<file path="src/rtl/bridge_pkg.sv">
// Shared definitions for the bridge write arbiter.
//   state_e        - arbiter FSM state encoding
//   DEF_*          - default sizing used by the arbiter and its interface
//   idx_width()    - index width that never collapses to zero bits
package bridge_pkg;

   typedef enum logic [1:0] {
      S_IDLE  = 2'd0,
      S_ARB   = 2'd1,
      S_BURST = 2'd2,
      S_DONE  = 2'd3
   } state_e;

   localparam int unsigned DEF_NUM_REQ       = 3;
   localparam int unsigned DEF_DATA_WIDTH    = 64;
   localparam int unsigned DEF_BURST_LEN     = 4;
   localparam int unsigned DEF_DEPTH_PER_REQ = 16;

   function automatic int unsigned idx_width(input int unsigned n);
      return (n > 1) ? $clog2(n) : 1;
   endfunction

endpackage

</file>
<file path="src/rtl/bridge_wr_arbiter_if.sv">
// Producer/buffer bundle for the bridge write arbiter.
//   req_valid/req_data/req_ready - per-requester streaming handshake
//   clear                        - pulse that empties every region
//   bank_*                       - buffer write port A
//   grant_idx/region_full/all_done - arbitration status
// Modport slave is the arbiter side, master is the producer/consumer side.
interface bridge_wr_arbiter_if
   import bridge_pkg::*;
#(
   parameter int unsigned NUM_REQ       = DEF_NUM_REQ,
   parameter int unsigned DATA_WIDTH    = DEF_DATA_WIDTH,
   parameter int unsigned DEPTH_PER_REQ = DEF_DEPTH_PER_REQ
);
   localparam int unsigned ADDR_WIDTH = $clog2(NUM_REQ * DEPTH_PER_REQ);
   localparam int unsigned IDX_WIDTH  = idx_width(NUM_REQ);

   logic [NUM_REQ-1:0]            req_valid;
   logic [NUM_REQ*DATA_WIDTH-1:0] req_data;
   logic [NUM_REQ-1:0]            req_ready;
   logic                          clear;
   logic                          bank_ena;
   logic                          bank_wea;
   logic [ADDR_WIDTH-1:0]         bank_addra;
   logic [DATA_WIDTH-1:0]         bank_dina;
   logic [IDX_WIDTH-1:0]          grant_idx;
   logic [NUM_REQ-1:0]            region_full;
   logic                          all_done;

   modport slave (
      input  req_valid, req_data, clear,
      output req_ready, bank_ena, bank_wea, bank_addra, bank_dina,
      output grant_idx, region_full, all_done
   );

   modport master (
      output req_valid, req_data, clear,
      input  req_ready, bank_ena, bank_wea, bank_addra, bank_dina,
      input  grant_idx, region_full, all_done
   );

endinterface

</file>
<file path="src/rtl/rr_select.sv">
// Round-robin pick: first set bit of eligible scanning upward from rr_ptr,
// wrapping modulo NUM_REQ.
//   eligible - requesters that may be granted
//   rr_ptr   - scan start position (< NUM_REQ)
//   idx      - chosen requester (0 when none)
//   found    - high when any requester was eligible
module rr_select #(
   parameter int unsigned NUM_REQ = 3,
   parameter int unsigned IDX_W   = 2
) (
   input  logic [NUM_REQ-1:0] eligible,
   input  logic [IDX_W-1:0]   rr_ptr,
   output logic [IDX_W-1:0]   idx,
   output logic               found
);
   localparam int unsigned SUM_W = IDX_W + 1;

   logic [SUM_W-1:0] sum;
   logic [IDX_W-1:0] cand;

   always_comb begin
      found = 1'b0;
      idx   = '0;
      sum   = '0;
      cand  = '0;
      for (int i = 0; i < NUM_REQ; i++) begin
         // rr_ptr < NUM_REQ, so one conditional subtract is a full modulo
         sum = {1'b0, rr_ptr} + SUM_W'(i);
         if (sum >= SUM_W'(NUM_REQ)) begin
            sum = sum - SUM_W'(NUM_REQ);
         end
         cand = sum[IDX_W-1:0];
         if (!found && eligible[cand]) begin
            found = 1'b1;
            idx   = cand;
         end
      end
   end

endmodule

</file>
<file path="src/rtl/bridge_wr_arbiter.sv">
// Burst write arbiter: NUM_REQ producers share one buffer write port. Each
// producer owns a DEPTH_PER_REQ-word region; grants are BURST_LEN beats and
// rotate round-robin. The write port is registered one cycle behind the
// handshake.
//   clk   - clock, rising edge
//   rst_n - synchronous active-low reset
//   bus   - bridge_wr_arbiter_if.slave (handshakes, clear, write port, status)
module bridge_wr_arbiter
   import bridge_pkg::*;
#(
   parameter int unsigned NUM_REQ       = DEF_NUM_REQ,
   parameter int unsigned DATA_WIDTH    = DEF_DATA_WIDTH,
   parameter int unsigned BURST_LEN     = DEF_BURST_LEN,
   parameter int unsigned DEPTH_PER_REQ = DEF_DEPTH_PER_REQ
) (
   input logic                clk,
   input logic                rst_n,
   bridge_wr_arbiter_if.slave bus
);
   localparam int unsigned ADDR_WIDTH = $clog2(NUM_REQ * DEPTH_PER_REQ);
   localparam int unsigned IDX_W      = idx_width(NUM_REQ);
   localparam int unsigned PTR_W      = $clog2(DEPTH_PER_REQ + 1);
   localparam int unsigned BEAT_W     = idx_width(BURST_LEN);

   state_e                state_q;
   logic [NUM_REQ-1:0]    ready_q;
   logic [IDX_W-1:0]      grant_q;
   logic [IDX_W-1:0]      rr_ptr_q;
   logic [BEAT_W-1:0]     beat_q;
   logic [PTR_W-1:0]      wr_ptr_q [NUM_REQ];
   logic [NUM_REQ-1:0]    full_q;
   logic                  bank_en_q;
   logic [ADDR_WIDTH-1:0] addr_q;
   logic [DATA_WIDTH-1:0] din_q;

   logic [NUM_REQ-1:0]    eligible;
   logic [IDX_W-1:0]      sel_idx;
   logic                  sel_found;
   logic                  hs;
   logic [DATA_WIDTH-1:0] gnt_data;
   logic [PTR_W-1:0]      gnt_ptr;
   logic [ADDR_WIDTH-1:0] gnt_base;
   logic [ADDR_WIDTH-1:0] wr_addr;
   logic [NUM_REQ-1:0]    full_next;
   logic [IDX_W-1:0]      rr_next;

   assign eligible = bus.req_valid & ~full_q;
   // ready_q is only ever set for the granted requester
   assign hs       = |(bus.req_valid & ready_q);
   assign rr_next  = (grant_q == IDX_W'(NUM_REQ - 1)) ? '0 : grant_q + IDX_W'(1);

   rr_select #(
      .NUM_REQ (NUM_REQ),
      .IDX_W   (IDX_W)
   ) u_rr_select (
      .eligible (eligible),
      .rr_ptr   (rr_ptr_q),
      .idx      (sel_idx),
      .found    (sel_found)
   );

   // Data, pointer and region base of the current grant
   always_comb begin
      gnt_data = '0;
      gnt_ptr  = '0;
      gnt_base = '0;
      for (int r = 0; r < NUM_REQ; r++) begin
         if (grant_q == IDX_W'(r)) begin
            gnt_data = bus.req_data[r*DATA_WIDTH +: DATA_WIDTH];
            gnt_ptr  = wr_ptr_q[r];
            gnt_base = ADDR_WIDTH'(r * DEPTH_PER_REQ);
         end
      end
      wr_addr = gnt_base + ADDR_WIDTH'(gnt_ptr);
   end

   // Full flag rises on the same edge the pointer reaches the region end, so
   // the following arbitration already sees the region as ineligible.
   always_comb begin
      full_next = full_q;
      if (hs && (gnt_ptr == PTR_W'(DEPTH_PER_REQ - 1))) begin
         full_next = full_q | (NUM_REQ'(1) << grant_q);
      end
   end

   always_ff @(posedge clk) begin
      if (!rst_n) begin
         state_q   <= S_IDLE;
         ready_q   <= '0;
         grant_q   <= '0;
         rr_ptr_q  <= '0;
         beat_q    <= '0;
         full_q    <= '0;
         for (int r = 0; r < NUM_REQ; r++) begin
            wr_ptr_q[r] <= '0;
         end
         bank_en_q <= 1'b0;
         addr_q    <= '0;
         din_q     <= '0;
      end else begin
         // A beat accepted together with clear is still written
         bank_en_q <= hs;
         if (hs) begin
            addr_q <= wr_addr;
            din_q  <= gnt_data;
         end

         if (bus.clear) begin
            state_q  <= S_IDLE;
            ready_q  <= '0;
            rr_ptr_q <= '0;
            beat_q   <= '0;
            full_q   <= '0;
            for (int r = 0; r < NUM_REQ; r++) begin
               wr_ptr_q[r] <= '0;
            end
         end else begin
            unique case (state_q)
               S_IDLE: begin
                  if (|eligible) begin
                     state_q <= S_ARB;
                  end
               end
               S_ARB: begin
                  if (sel_found) begin
                     grant_q <= sel_idx;
                     beat_q  <= '0;
                     ready_q <= NUM_REQ'(1) << sel_idx;
                     state_q <= S_BURST;
                  end else begin
                     state_q <= S_IDLE;
                  end
               end
               S_BURST: begin
                  // Valid drops stall here with the grant held
                  if (hs) begin
                     if (gnt_ptr != PTR_W'(DEPTH_PER_REQ)) begin
                        wr_ptr_q[grant_q] <= gnt_ptr + PTR_W'(1);
                     end
                     full_q <= full_next;
                     beat_q <= beat_q + BEAT_W'(1);
                     if (beat_q == BEAT_W'(BURST_LEN - 1)) begin
                        beat_q   <= '0;
                        ready_q  <= '0;
                        rr_ptr_q <= rr_next;
                        state_q  <= (&full_next) ? S_DONE : S_ARB;
                     end
                  end
               end
               S_DONE: begin
                  state_q <= S_DONE;
               end
               default: state_q <= S_IDLE;
            endcase
         end
      end
   end

   assign bus.req_ready   = ready_q;
   assign bus.bank_ena    = bank_en_q;
   assign bus.bank_wea    = bank_en_q;
   assign bus.bank_addra  = addr_q;
   assign bus.bank_dina   = din_q;
   assign bus.grant_idx   = grant_q;
   assign bus.region_full = full_q;
   assign bus.all_done    = &full_q;

endmodule

</file>
<file path="src/flat_wrapper.sv">
// flat-port wrapper written by rule: the top's interface ports become plain ports
module bridge_wr_arbiter_flat import bridge_pkg::*;
#(
   parameter int unsigned NUM_REQ       = DEF_NUM_REQ,
   parameter int unsigned DATA_WIDTH    = DEF_DATA_WIDTH,
   parameter int unsigned BURST_LEN     = DEF_BURST_LEN,
   parameter int unsigned DEPTH_PER_REQ = DEF_DEPTH_PER_REQ
)
  (clk, rst_n, bus_req_valid, bus_req_data, bus_clear, bus_req_ready, bus_bank_ena, bus_bank_wea, bus_bank_addra, bus_bank_dina, bus_grant_idx, bus_region_full, bus_all_done);
  bridge_wr_arbiter_if #(.NUM_REQ(NUM_REQ), .DATA_WIDTH(DATA_WIDTH), .DEPTH_PER_REQ(DEPTH_PER_REQ)) bus_i ();
  input logic clk;
  input logic rst_n;
  input wire logic [$bits(bus_i.req_valid)-1:0] bus_req_valid;
  input wire logic [$bits(bus_i.req_data)-1:0] bus_req_data;
  input wire logic [$bits(bus_i.clear)-1:0] bus_clear;
  output wire logic [$bits(bus_i.req_ready)-1:0] bus_req_ready;
  output wire logic [$bits(bus_i.bank_ena)-1:0] bus_bank_ena;
  output wire logic [$bits(bus_i.bank_wea)-1:0] bus_bank_wea;
  output wire logic [$bits(bus_i.bank_addra)-1:0] bus_bank_addra;
  output wire logic [$bits(bus_i.bank_dina)-1:0] bus_bank_dina;
  output wire logic [$bits(bus_i.grant_idx)-1:0] bus_grant_idx;
  output wire logic [$bits(bus_i.region_full)-1:0] bus_region_full;
  output wire logic [$bits(bus_i.all_done)-1:0] bus_all_done;
  assign bus_i.req_valid = bus_req_valid;
  assign bus_i.req_data = bus_req_data;
  assign bus_i.clear = bus_clear;
  assign bus_req_ready = bus_i.req_ready;
  assign bus_bank_ena = bus_i.bank_ena;
  assign bus_bank_wea = bus_i.bank_wea;
  assign bus_bank_addra = bus_i.bank_addra;
  assign bus_bank_dina = bus_i.bank_dina;
  assign bus_grant_idx = bus_i.grant_idx;
  assign bus_region_full = bus_i.region_full;
  assign bus_all_done = bus_i.all_done;
  bridge_wr_arbiter #(.NUM_REQ(NUM_REQ), .DATA_WIDTH(DATA_WIDTH), .BURST_LEN(BURST_LEN), .DEPTH_PER_REQ(DEPTH_PER_REQ)) u_core (.clk(clk), .rst_n(rst_n), .bus(bus_i));
endmodule
</file>
<file path="config.mk">
export PLATFORM = asap7
export DESIGN_NAME = bridge_wr_arbiter_flat
export DESIGN_NICKNAME = d
export VERILOG_FILES = /design/src/rtl/bridge_pkg.sv /design/src/rtl/bridge_wr_arbiter_if.sv /design/src/rtl/rr_select.sv /design/src/rtl/bridge_wr_arbiter.sv /design/src/flat_wrapper.sv
export SDC_FILE = /design/constraint.sdc
export NUM_CORES = 1
export LEC_CHECK = 0
export BUFFER_PORTS_ARGS = -buffer_cell BUFx4_ASAP7_75t_R
export CORE_MARGIN = 1.5
export CORE_UTILIZATION = 50
export CORNER = TC
export CTS_CLUSTER_SIZE = 30
export DETAILED_ROUTE_END_ITERATION = 10
export GPL_ROUTABILITY_DRIVEN = 0
export GPL_TIMING_DRIVEN = 0
export PLACE_DENSITY_LB_ADDON = 0.1
export SETUP_SLACK_MARGIN = 30.0
export SLEW_MARGIN = 10
export SYNTH_ARGS = -nofsm -noshare
export SYNTH_HDL_FRONTEND = slang
export SYNTH_SLANG_ARGS = --single-unit
</file>
<file path="constraint.sdc">
# times in ps, capacitances in fF
create_clock -name clk -period 320 [get_ports clk]
set_input_delay 16 -clock clk [delete_from_list [all_inputs] [get_ports clk]]
set_output_delay 16 -clock clk [all_outputs]
set_load 0.5 [all_outputs]
</file>
==> results.md, run 1 <==
* Vias after detailed routing at 7,947
* Min Tclk post-route at 297 ps
* Total power at roughly 800 uW
* Ports at between 200 and 300
* Sequential power share at between 40% and 50%
* Post-synth cell types at 35
* Placed insts at 1,040
* Number of global-route vias before repair at 7,430
* Critical setup path kind: flop to flop
* Sequential cell area fraction in the yosys report at 35.4%
* Endpoints failing hold at 0
* Pins Over Slew Limit at 0
* Logic pwr share at 23.0%
* Post-DP HPWL at 2080 microns
* Worst-Margin Slew at 59.4 ps
* Initial core utilization at 50.7%
* Worst r2r path cells at 8
* Root Buffer: BUFx4
* CORE AREA at 162 sq um
* Critical Path End: u_core.wr_ptr_q[2][1]
* PD cells at 6900 nW/um^2
* Synth Flop Type: DFFHQNx1
* VDD IR max at 2.77 mV
* First-pass GRT wire length at 3870 microns
* Setup violations, final at 0
* TritonCTS Sinks at 100
* Max-cap viol count at 0
* Unrepaired setup endpoints after global routing: true
* Post-route ant nets at 0
* FF-to-FF End: u_core.wr_ptr_q[2][1]
* Layout area overhead at 42.4%
* Critical Path RT at between 300 and 400 ps
* Synth warn at 1
* Vias per std cell at 7.43
* Cell leakage power at between 100 and 150 nW
* DRC at 0
* Worst path slowest cell: DFFHQNx1
* Area taken by multi-input logic gates at about 44 sq um
* Pre-antenna DRT Iters at 4
* Maximum clock rate at 3370 MHz
* Cell Area, Synth at 82.4 sq um
* Global routing M2 resource utilization at between 20 and 30%
* Non-filler cells, final at between 1,000 and 1,500
* Cell-internal power at 620 uW
* Worst setup SP type: flop
* ANT cells at 0
* Setup_tns at 0 ps
* Critical Path AT at 351 ps
* Crit Path Max Fanout at 8
* Reg area at 29.2 sq um
* Sw frac at a little under a quarter
* Row count at 47
* Share of synthesized registers carrying an async set or reset at 0%
* Status: finished, final reports clean
* M3 GRT Util at 23.2%
* Syn avg cell area at around 0.12 sq um
* CTS tree: built
* Final period util at between 90% and 100%
* GRT busiest layer: M2
* Longest Clk Path Bufs at 2
* Cells after synthesis at 669
* Iteration-0 DRC Markers at about 280
* Most frequent CP cell: BUFx6f
* Hold_buf cts at 0
* Max transition margin at 81.4%
* Final Worst Setup Slack at ~23 ps
* Layout net count at 1,169
* Clock insertion delay at the later pin of the skew report at slightly below 70 ps
* NetSw at around 190 uW
* Share of layout cells above drive strength 1 at 56.0%
* Clock transition at path regs at between 20 and 30 ps
* Tot GR Track Use at between 10 and 15%
* Die area at 251 sq um
* Worst reg2reg setup slack at 23 ps
* Wire length per cell at 2.44 microns
* Die extent in x at between 15 and 20 microns
* Drt total wl at approximately 2600 microns
* Placement Setup Slack at 14.6 ps
* M4 Track Usage GR at roughly 4.3%
* H-tree level count at 3
* Max Clock Skew at 5.44 ps
* Syn nets at 867
* Crit path capture type: flop
* Crit path cell chain: BUFx6f > BUFx12f > OA211x2 > OR4x1 > OA31x2 > BUFx6f > NAND2x2 > AO21x1
* Clock Power Share at 29.7%
* Register bit total from synthesis at 100
* Pin count of the biggest net entering global routing at 16
* Crit path launch: u_core.bus.grant_idx[1]
* Worst stage delay on the critical path at 57 ps
* Worst Hold Class: input pin to flop
* Reg-to-Reg Start: u_core.bus.grant_idx[1]
* Overflow after GRT at 0
* Total CTS buffers at 9
* Die Y at approximately 16 microns
* Port bufs at 277
* FILL cells at around 870
## per-stage QoR
stage               util, %  hold slack [ps]  instance area [sq um]
floorplan                 -             46.3                   82.5
global placement       69.9             55.7                    114
detailed placement     69.9             57.6                    114
CTS                    71.8             4.02                    117
global route           72.2             6.11                    117
finish                 72.2             9.41                    117
## worst min path at each step
| stage | start | cells after the start | slack (ps) | to |
|---|---|---|---|---|
| finish | rst_n | 3 | 9 | u_core.state_q[0] |
| global route | rst_n | 3 | 6 | u_core.state_q[0] |
| CTS | rst_n | 3 | 4 | u_core.state_q[0] |
| detailed placement | u_core.beat_q[1] | 1 | 58 | u_core.beat_q[1] |
| global placement | u_core.beat_q[1] | 1 | 56 | u_core.beat_q[1] |
| floorplan | bus_req_valid[2] | 3 | 46 | u_core.bus.req_ready[2] |
## final cells by class
cell class                      count  area share [%]
Multi-Input combinational cell    413            37.8
Timing Repair Buffer              291            25.4
Sequential cell                   100            24.9
Buffer                             60            4.18
Inverter                           96            3.65
Tap cell                           94            2.34
Clock buffer                       15            1.71
Clock inverter                      1          0.0621
## sequential cells by signal, indices dropped and copies added, names as in the netlist
| signal | flops |
|---|---|
| u_core.bus.req_ready | 3 |
| u_core.state_q | 2 |
| u_core.wr_ptr_q | 15 |
| u_core.bus.grant_idx | 2 |
| u_core.beat_q | 2 |
| u_core.bus.region_full | 3 |
| u_core.rr_ptr_q | 2 |
| u_core.bus.bank_ena | 1 |
| u_core.bus.bank_dina | 64 |
| u_core.bus.bank_addra | 6 |
## cell usage after synthesis, types with 7 or more instances
| cell | instances | area share, % |
|---|---|---|
| INVx1 | 94 | 5.0 |
| AO221x1 | 66 | 12 |
| OAI21x1 | 12 | 1.7 |
| NAND2x1 | 21 | 2.2 |
| OR3x1 | 15 | 1.6 |
| BUFx2 | 56 | 5.0 |
| DFFHQNx1 | 100 | 35 |
| AND3x1 | 14 | 1.5 |
| AO21x1 | 86 | 9.1 |
| NOR2x1 | 7 | 0.74 |
| AND2x2 | 73 | 7.8 |
| OA211x2 | 79 | 11 |
## cells in the final DEF, fill, tap and decap left out, types with 2 or more instances in the layout
cell	synthesis	routed
AO222x2	2	2
AOI21x1	2	2
DFFHQNx1	100	100
AO221x1	66	66
BUFx10	0	5
AND2x4	1	2
NAND2x1	21	21
BUFx4	0	286
XNOR2x2	2	2
AO21x2	1	2
NOR2x1	7	7
OA211x2	79	79
AO32x1	2	2
INVx3	0	2
OR2x2	6	6
OAI22x1	3	3
BUFx6f	4	9
AO21x1	86	85
OAI21x1	12	12
INVx1	94	94
OA21x2	6	6
AND5x1	3	3
AND2x2	73	72
AND3x1	14	14
BUFx3	0	9
NAND2x2	2	2
OR3x1	15	15
BUFx2	56	55
## kinds of logic (layout without fill, tap and decap cells)
group	Yosys count	count (layout)	share of synthesized area [%]
XOR/XNOR	3	3	0.584
buffers and inverters	156	463	10.8
AND/OR/NAND/NOR	147	147	16.1
AO/OA/AOI/OAI	263	263	37.1
flip-flops	100	100	35.4
## worst max-delay path: cells and delay by family, from the launching register on
family	cells	cell delay, ps
AO/OA/AOI/OAI	3	96
AND/OR/NAND/NOR	2	52
flip-flops	1	57
buffers and inverters	3	75
## routing by layer
metal | vias to the layer above | share of wire [%] | wire length, microns
M1 | 2999 | - | -
M2 | 4020 | 33 | 850
M3 | 748 | 45 | 1160
M4 | 180 | 14 | 356
M5 | 0 | 9.1 | 238
M6 | 0 | 0 | 0
M7 | - | 0 | 0
## timing repair
action / CTS / global route
endpoints found under the hold margin: 0 / 0
resized for setup: 5 / 6
endpoints found under the setup margin: 38 / 42
cloned: 1 / 0
setup buffers: 7 / 6
pin swaps: 5 / 8
## power by group through the flow
stage	Combinational, mW	Clock [mW]	Sequential (mW)
after floorplan	0.0921	0	0.399
after global placement	0.180	0	0.399
after detailed placement	0.183	0	0.399
after CTS	0.184	0.241	0.383
after global routing	0.193	0.253	0.383
final	0.186	0.240	0.383
Note: power is estimated with default switching activity, not from simulation.
==> run 2: changes to the inputs <==
GPL_TIMING_DRIVEN = unset   (was 0)
==> run 2 against run 1 <==
  * Clock skew down 0.59 ps
  * Sequential share of layout area up 0.68 points
  * Via count down 3.0%
  * Largest power group unchanged
==> results.md, run 2 (synthesized netlist as in run 1, its figures left out) <==
* Non-filler cells, final at 1,030 (-3.7%)
* Die area at 251 sq um (unchanged)
* Vias per std cell at 7.49 (+0.80%)
* FF-to-FF End: u_core.bus.region_full[1]
* Port bufs at 278 (+0.36%)
* M3 routed WL at 1150 microns (-1.0%)
* Drt total wl at 2490 microns (-4.4%)
* Total CTS buffers at 9 (unchanged)
* Endpoints failing hold at 0 (unchanged)
* Cell leakage power at 121 nW (-3.9%)
* PD cells at 7010 nW/um^2 (+1.7%)
* Critical Path RT at 376 ps (about the same)
* Worst-Margin Slew at 211 ps (+152 ps)
* Layout net count at 1,129 (-3.4%)
* CORE AREA at 162 sq um (unchanged)
* Worst setup SP type: flop
* Max-cap viol count at 0 (unchanged)
* Worst Hold Class: input pin to flop
* Reg-to-Reg Start: u_core.bus.grant_idx[1]
* WL M4 at 333 microns (-6.5%)
* Most frequent cells in the layout: BUFx4, DFFHQNx1, INVx1
* Worst hold margin at 8.58 ps (-0.834 ps)
* Share of layout cells above drive strength 1 at 54.4% (-1.7 points)
* Vias after detailed routing at 7,711 (-3.0%)
* Final period util at 93.9% (+1.2 points)
* Unrepaired setup endpoints after global routing: true
* Critical setup path kind: flop to flop
* Post-DP HPWL at 1880 microns (-9.6%)
* Placed insts at 1,000 (-3.8%)
* Critical Path End: u_core.bus.region_full[1]
* Ports at 279 (unchanged)
* First-pass GRT wire length at 3710 microns (-4.1%)
* Setup violations, final at 0 (unchanged)
* Max Clock Skew at 4.85 ps (-0.588 ps)
* Critical Path AT at 357 ps (+5 ps)
* Crit path launch: u_core.bus.grant_idx[1]
* Status: finished, final reports clean
* Maximum clock rate at 3330 MHz (-1.3%)
* Clock transition at path regs at 29 ps (about the same)
* ANT cells at 0 (unchanged)
* VDD IR max at 3.14 mV (+13%)
* Max FFs per register at 64 (unchanged)
* Die Y at 15.8 microns (unchanged)
* Worst r2r path cells at 8 (unchanged)
* Initial core utilization at 50.7% (unchanged)
* Longest Clk Path Bufs at 2 (unchanged)
* TritonCTS Sinks at 100 (unchanged)
* Uppermost layer routed: M5
* Tot GR Track Use at 11.6% (-0.58 points)
* Worst reg2reg setup slack at 19 ps (-4 ps)
* Post-route ant nets at 0 (unchanged)
* Max transition margin at 33.9% (-48 points)
* H-tree level count at 3 (unchanged)
* DRC at 0 (unchanged)
* Min Tclk post-route at 301 ps (+3.98 ps)
* Iteration-0 DRC Markers at 340 (+20%)
* Pre-antenna DRT Iters at 4 (unchanged)
* M2 WL at 807 microns (-5.1%)
* Clock insertion delay at the later pin of the skew report at 67 ps (about the same)
* Setup_tns at 0 ps (unchanged)
* Wire length per cell at 2.42 microns (-0.66%)
* Pin count of the biggest net entering global routing at 76 (+60)
* Overflow after GRT at 0 (unchanged)
* Crit Path Max Fanout at 8 (unchanged)
* Row count at 47 (unchanged)
* Layout area overhead at 38.7%
* Die extent in x at 15.8 microns (unchanged)
* Commonest non-fill, non-tap cell in the layout: BUFx4
* Root Buffer: BUFx4
* CTS tree: built
* Number of global-route vias before repair at 7,151 (-3.8%)
* Pins Over Slew Limit at 0 (unchanged)
* Crit path capture type: flop
==> run 2: final cells by class <==
cell class	count	area, sq um
sequential	100	29.2
multi-input combinational	413	44.4
clock inverter	3	0.277
tap	94	2.74
timing repair buffer	311	31.7
fill	879	48.1
clock buffer	13	1.79
inverter	96	4.29
==> run 2: layer usage <==
metal,up-vias,global-route usage (%)
M1,2919,-
M2,3918,23.3
M3,688,22.9
M4,186,5.09
M5,0,5.71
M6,0,0
M7,-,0
==> run 2: worst min-delay path by stage <==
stage	start	endpoint	slack [ps]	depth (start not counted)
2_1_floorplan	bus_req_valid[2]	u_core.bus.req_ready[2]	46	3
3_3_place_gp	u_core.bus.req_ready[1]	u_core.bus.req_ready[1]	56	1
3_5_place_dp	u_core.bus.req_ready[1]	u_core.bus.req_ready[1]	57	1
4_1_cts	bus_req_valid[2]	u_core.bus.req_ready[2]	5	4
5_1_grt	bus_req_valid[2]	u_core.bus.req_ready[2]	4	4
6_report	bus_req_valid[2]	u_core.bus.req_ready[2]	9	4
==> run 2: report_power, final <==
part,internal [mW],leakage [nW],switching [mW],total (mW)
registers,0.380,22.1,0.00324,0.383
logic,0.115,96.4,0.0636,0.179
clock network,0.112,2.70,0.128,0.240
==> run 2: stage by stage <==
step           instance area, sq um  total power, mW  worst slack (ps)  utilization [%]
5_1_grt                         114            0.820              14.7             70.4
4_1_cts                         114            0.802              23.2             70.3
3_5_place_dp                    111            0.575              12.5             68.2
2_1_floorplan                  82.5            0.491              30.1                -
3_3_place_gp                    111            0.573              17.0             68.2
6_report                        114            0.801              19.4             70.4
==> run 2: timing repair <==
action | CTS | global route
setup endpoints to repair | 18 | 23
setup buffers | 10 | 1
cloned | 2 | 0
hold endpoints to repair | 9 | 0
resized for setup | 6 | 3
pin swaps | 5 | 6
hold buffers | 1 | 0
==> run 2: worst max-delay path, cell delays in order, from the launching register on <==
cell,delay [ps]
DFFHQNx2,71
BUFx6f,27
NAND2x1,11
OA211x2,32
BUFx6f,18
OR2x2,20
AND4x2,44
AND5x1,43
OA21x2,22
==> run 3: changes to the inputs <==
CTS_BUF_LIST = BUFx4_ASAP7_75t_R BUFx8_ASAP7_75t_R   (was unset)
==> run 3 against run 2 <==
  * Wire length is 0.68% lower
  * Die area unchanged
  * Non-clock buffer count unchanged
  * Clock power decreased by 14%
  * Fmax decreased by 0.40%
  * Highest routed layer unchanged
==> results.md, run 3 (synthesized netlist as in run 1, its figures left out) <==
* CP delay by family, top: compound AO/OA/AOI/OAI gates
* Die area at 251 sq um (unchanged)
* Crit path capture type: flop
* Max Clock Skew at 4.16 ps (-0.691 ps)
* Pins Over Slew Limit at 0 (unchanged)
* Pre-antenna DRT Iters at 5 (+1)
* Wire length per cell at 2.40 microns (-0.68%)
* Layout net count at 1,129 (unchanged)
* M3 routed WL at 1150 microns (-0.35%)
* Most frequent cells in the layout: BUFx4, DFFHQNx1, INVx1
* M2 WL at 801 microns (-0.74%)
* Pin count of the biggest net entering global routing at 76 (unchanged)
* Worst-Margin Slew at 204 ps (-7.28 ps)
* Hold path depth at 4 (unchanged)
* Die Y at 15.8 microns (unchanged)
* Total CTS buffers at 9 (unchanged)
* Total power at 768 uW (-4.1%)
* Setup violations, final at 0 (unchanged)
* Non-filler cells, final at 1,030 (unchanged)
* Hold_sp: bus_req_valid[2]
* FILL cells at 880 (+0.11%)
* Placed insts at 1,000 (unchanged)
* CTS tree: built
* Initial core utilization at 50.7% (unchanged)
* PD cells at 6750 nW/um^2 (-3.7%)
* Root Buffer: BUFx4
* Worst r2r path cells at 8 (unchanged)
* Share of layout cells above drive strength 1 at 54.3% (-0.11 points)
* Number of global-route vias before repair at 7,165 (+0.20%)
* Ports at 279 (unchanged)
* Reg-to-Reg Start: u_core.bus.grant_idx[1]
* Critical Path AT at 357 ps (about the same)
* Setup_tns at 0 ps (unchanged)
* Final Worst Setup Slack at 18.2 ps (-1.20 ps)
* Most frequent CP cell: BUFx6f
* Vias per std cell at 7.49 (about the same)
* Area taken by multi-input logic gates at 44.3 sq um (-0.13%)
* Vias after detailed routing at 7,717 (+0.078%)
* WL M4 at 329 microns (-1.2%)
* Commonest non-fill, non-tap cell in the layout: BUFx4
* Cell area after layout at 114 sq um (-0.42%)
* Final period util at 94.3% (+0.37 points)
* Critical Path RT at 375 ps (about the same)
* TritonCTS Sinks at 100 (unchanged)
* Layout area overhead at 38.2%
* Reg area at 29.2 sq um (unchanged)
* ANT cells at 0 (unchanged)
* Maximum clock rate at 3310 MHz (-0.40%)
* Uppermost layer routed: M5
* Post-DP HPWL at 1880 microns (unchanged)
* Worst reg2reg setup slack at 18 ps (about the same)
* Longest Clk Path Bufs at 2 (unchanged)
* Stages on worst setup path at 8 (unchanged)
* Status: finished, final reports clean
* Port bufs at 278 (unchanged)
* Worst stage delay on the critical path at 67 ps (-4 ps)
* Clock insertion delay at the later pin of the skew report at 66 ps (about the same)
* Crit Path Max Fanout at 8 (unchanged)
* Cell leakage power at 120 nW (-0.71%)
* FF-to-FF End: u_core.wr_ptr_q[0][1]
* Critical setup path kind: flop to flop
* Dpl cell area at 111 sq um (unchanged)
* Post-route ant nets at 0 (unchanged)
* Placement Setup Slack at 12.5 ps (unchanged)
* Endpoints failing hold at 0 (unchanged)
* Worst setup SP type: flop
* First-pass GRT wire length at 3690 microns (-0.54%)
* DRC at 0 (unchanged)
* Min Tclk post-route at 302 ps (+1.20 ps)
* Max-cap viol count at 0 (unchanged)
* Tot GR Track Use at 11.6% (-0.083 points)
* Unrepaired setup endpoints after global routing: true
* Worst Hold Class: input pin to flop
* CORE AREA at 162 sq um (unchanged)
* Hold Path End: u_core.bus.req_ready[2]
* VDD IR max at 2.50 mV (-20%)
* Row count at 47 (unchanged)
* Iteration-0 DRC Markers at 324 (-4.7%)
* Max FFs per register at 64 (unchanged)
* Crit path cell chain: BUFx6f > NAND2x1 > OA211x2 > OR4x1 > OA31x2 > BUFx6f > NAND2x2 > AO21x1
* H-tree level count at 3 (unchanged)
* Max transition margin at 36.2% (+2.3 points)
* Overflow after GRT at 0 (unchanged)
* Die extent in x at 15.8 microns (unchanged)
* Worst path slowest cell: DFFHQNx2
* Clock transition at path regs at 29 ps (about the same)
* CP Buf/Inv Count at 2 (unchanged)
* Drt total wl at 2480 microns (-0.68%)
run 3: final cells by class:
cell class                 instances  area share [%]
multi-input combinational        413            38.9
timing repair buffer             311            27.8
sequential                       100            25.6
inverter                          96            3.75
tap                               94            2.41
clock buffer                      11            1.11
clock inverter                     5           0.372
run 3: report_power, final:
group	switching (mW)	internal, mW
clock	0.127	0.0794
combinational	0.0634	0.115
sequential	0.00321	0.380
total	0.194	0.574
run 3: metrics by stage:
stage / hold slack, ps / utilization [%]
final: 8.78 / 70.1
after detailed placement: 56.6 / 68.2
after floorplan: 46.3 / -
after global placement: 55.9 / 68.2
after CTS: 4.97 / 70.0
after global routing: 3.98 / 70.1
run 3: routing by layer:
layer,vias to the layer above,global-route usage (%)
M7,-,0
M6,0,0
M5,0,5.75
M4,184,5.10
M3,693,22.6
M2,3921,23.2
M1,2919,-
run 3: worst min-delay path, delay by kind of cell:
family / cells / cell delay [ps]
buf+inv: 1 / 24
simple gates: 1 / 13
compound gates: 2 / 38
run 3: what timing repair did:
item | 4_1_cts | 5_1_grt
endpoints found under the setup margin | 18 | 29
resized for setup | 5 | 1
pin swaps | 5 | 6
hold endpoints to repair | 9 | 0
setup buffers | 10 | 1
cloned | 2 | 0
hold buffers | 1 | 0
run 3: worst max-delay path by stage:
stage / startpoint / endpoint
after floorplan: u_core.bus.grant_idx[1] / u_core.wr_ptr_q[1][4]
after global placement: u_core.bus.grant_idx[1] / u_core.bus.region_full[1]
after detailed placement: u_core.bus.grant_idx[1] / u_core.bus.region_full[1]
after CTS: u_core.bus.grant_idx[1] / u_core.bus.region_full[1]
after global routing: u_core.bus.grant_idx[1] / u_core.wr_ptr_q[0][1]
final: u_core.bus.grant_idx[1] / u_core.wr_ptr_q[0][1]
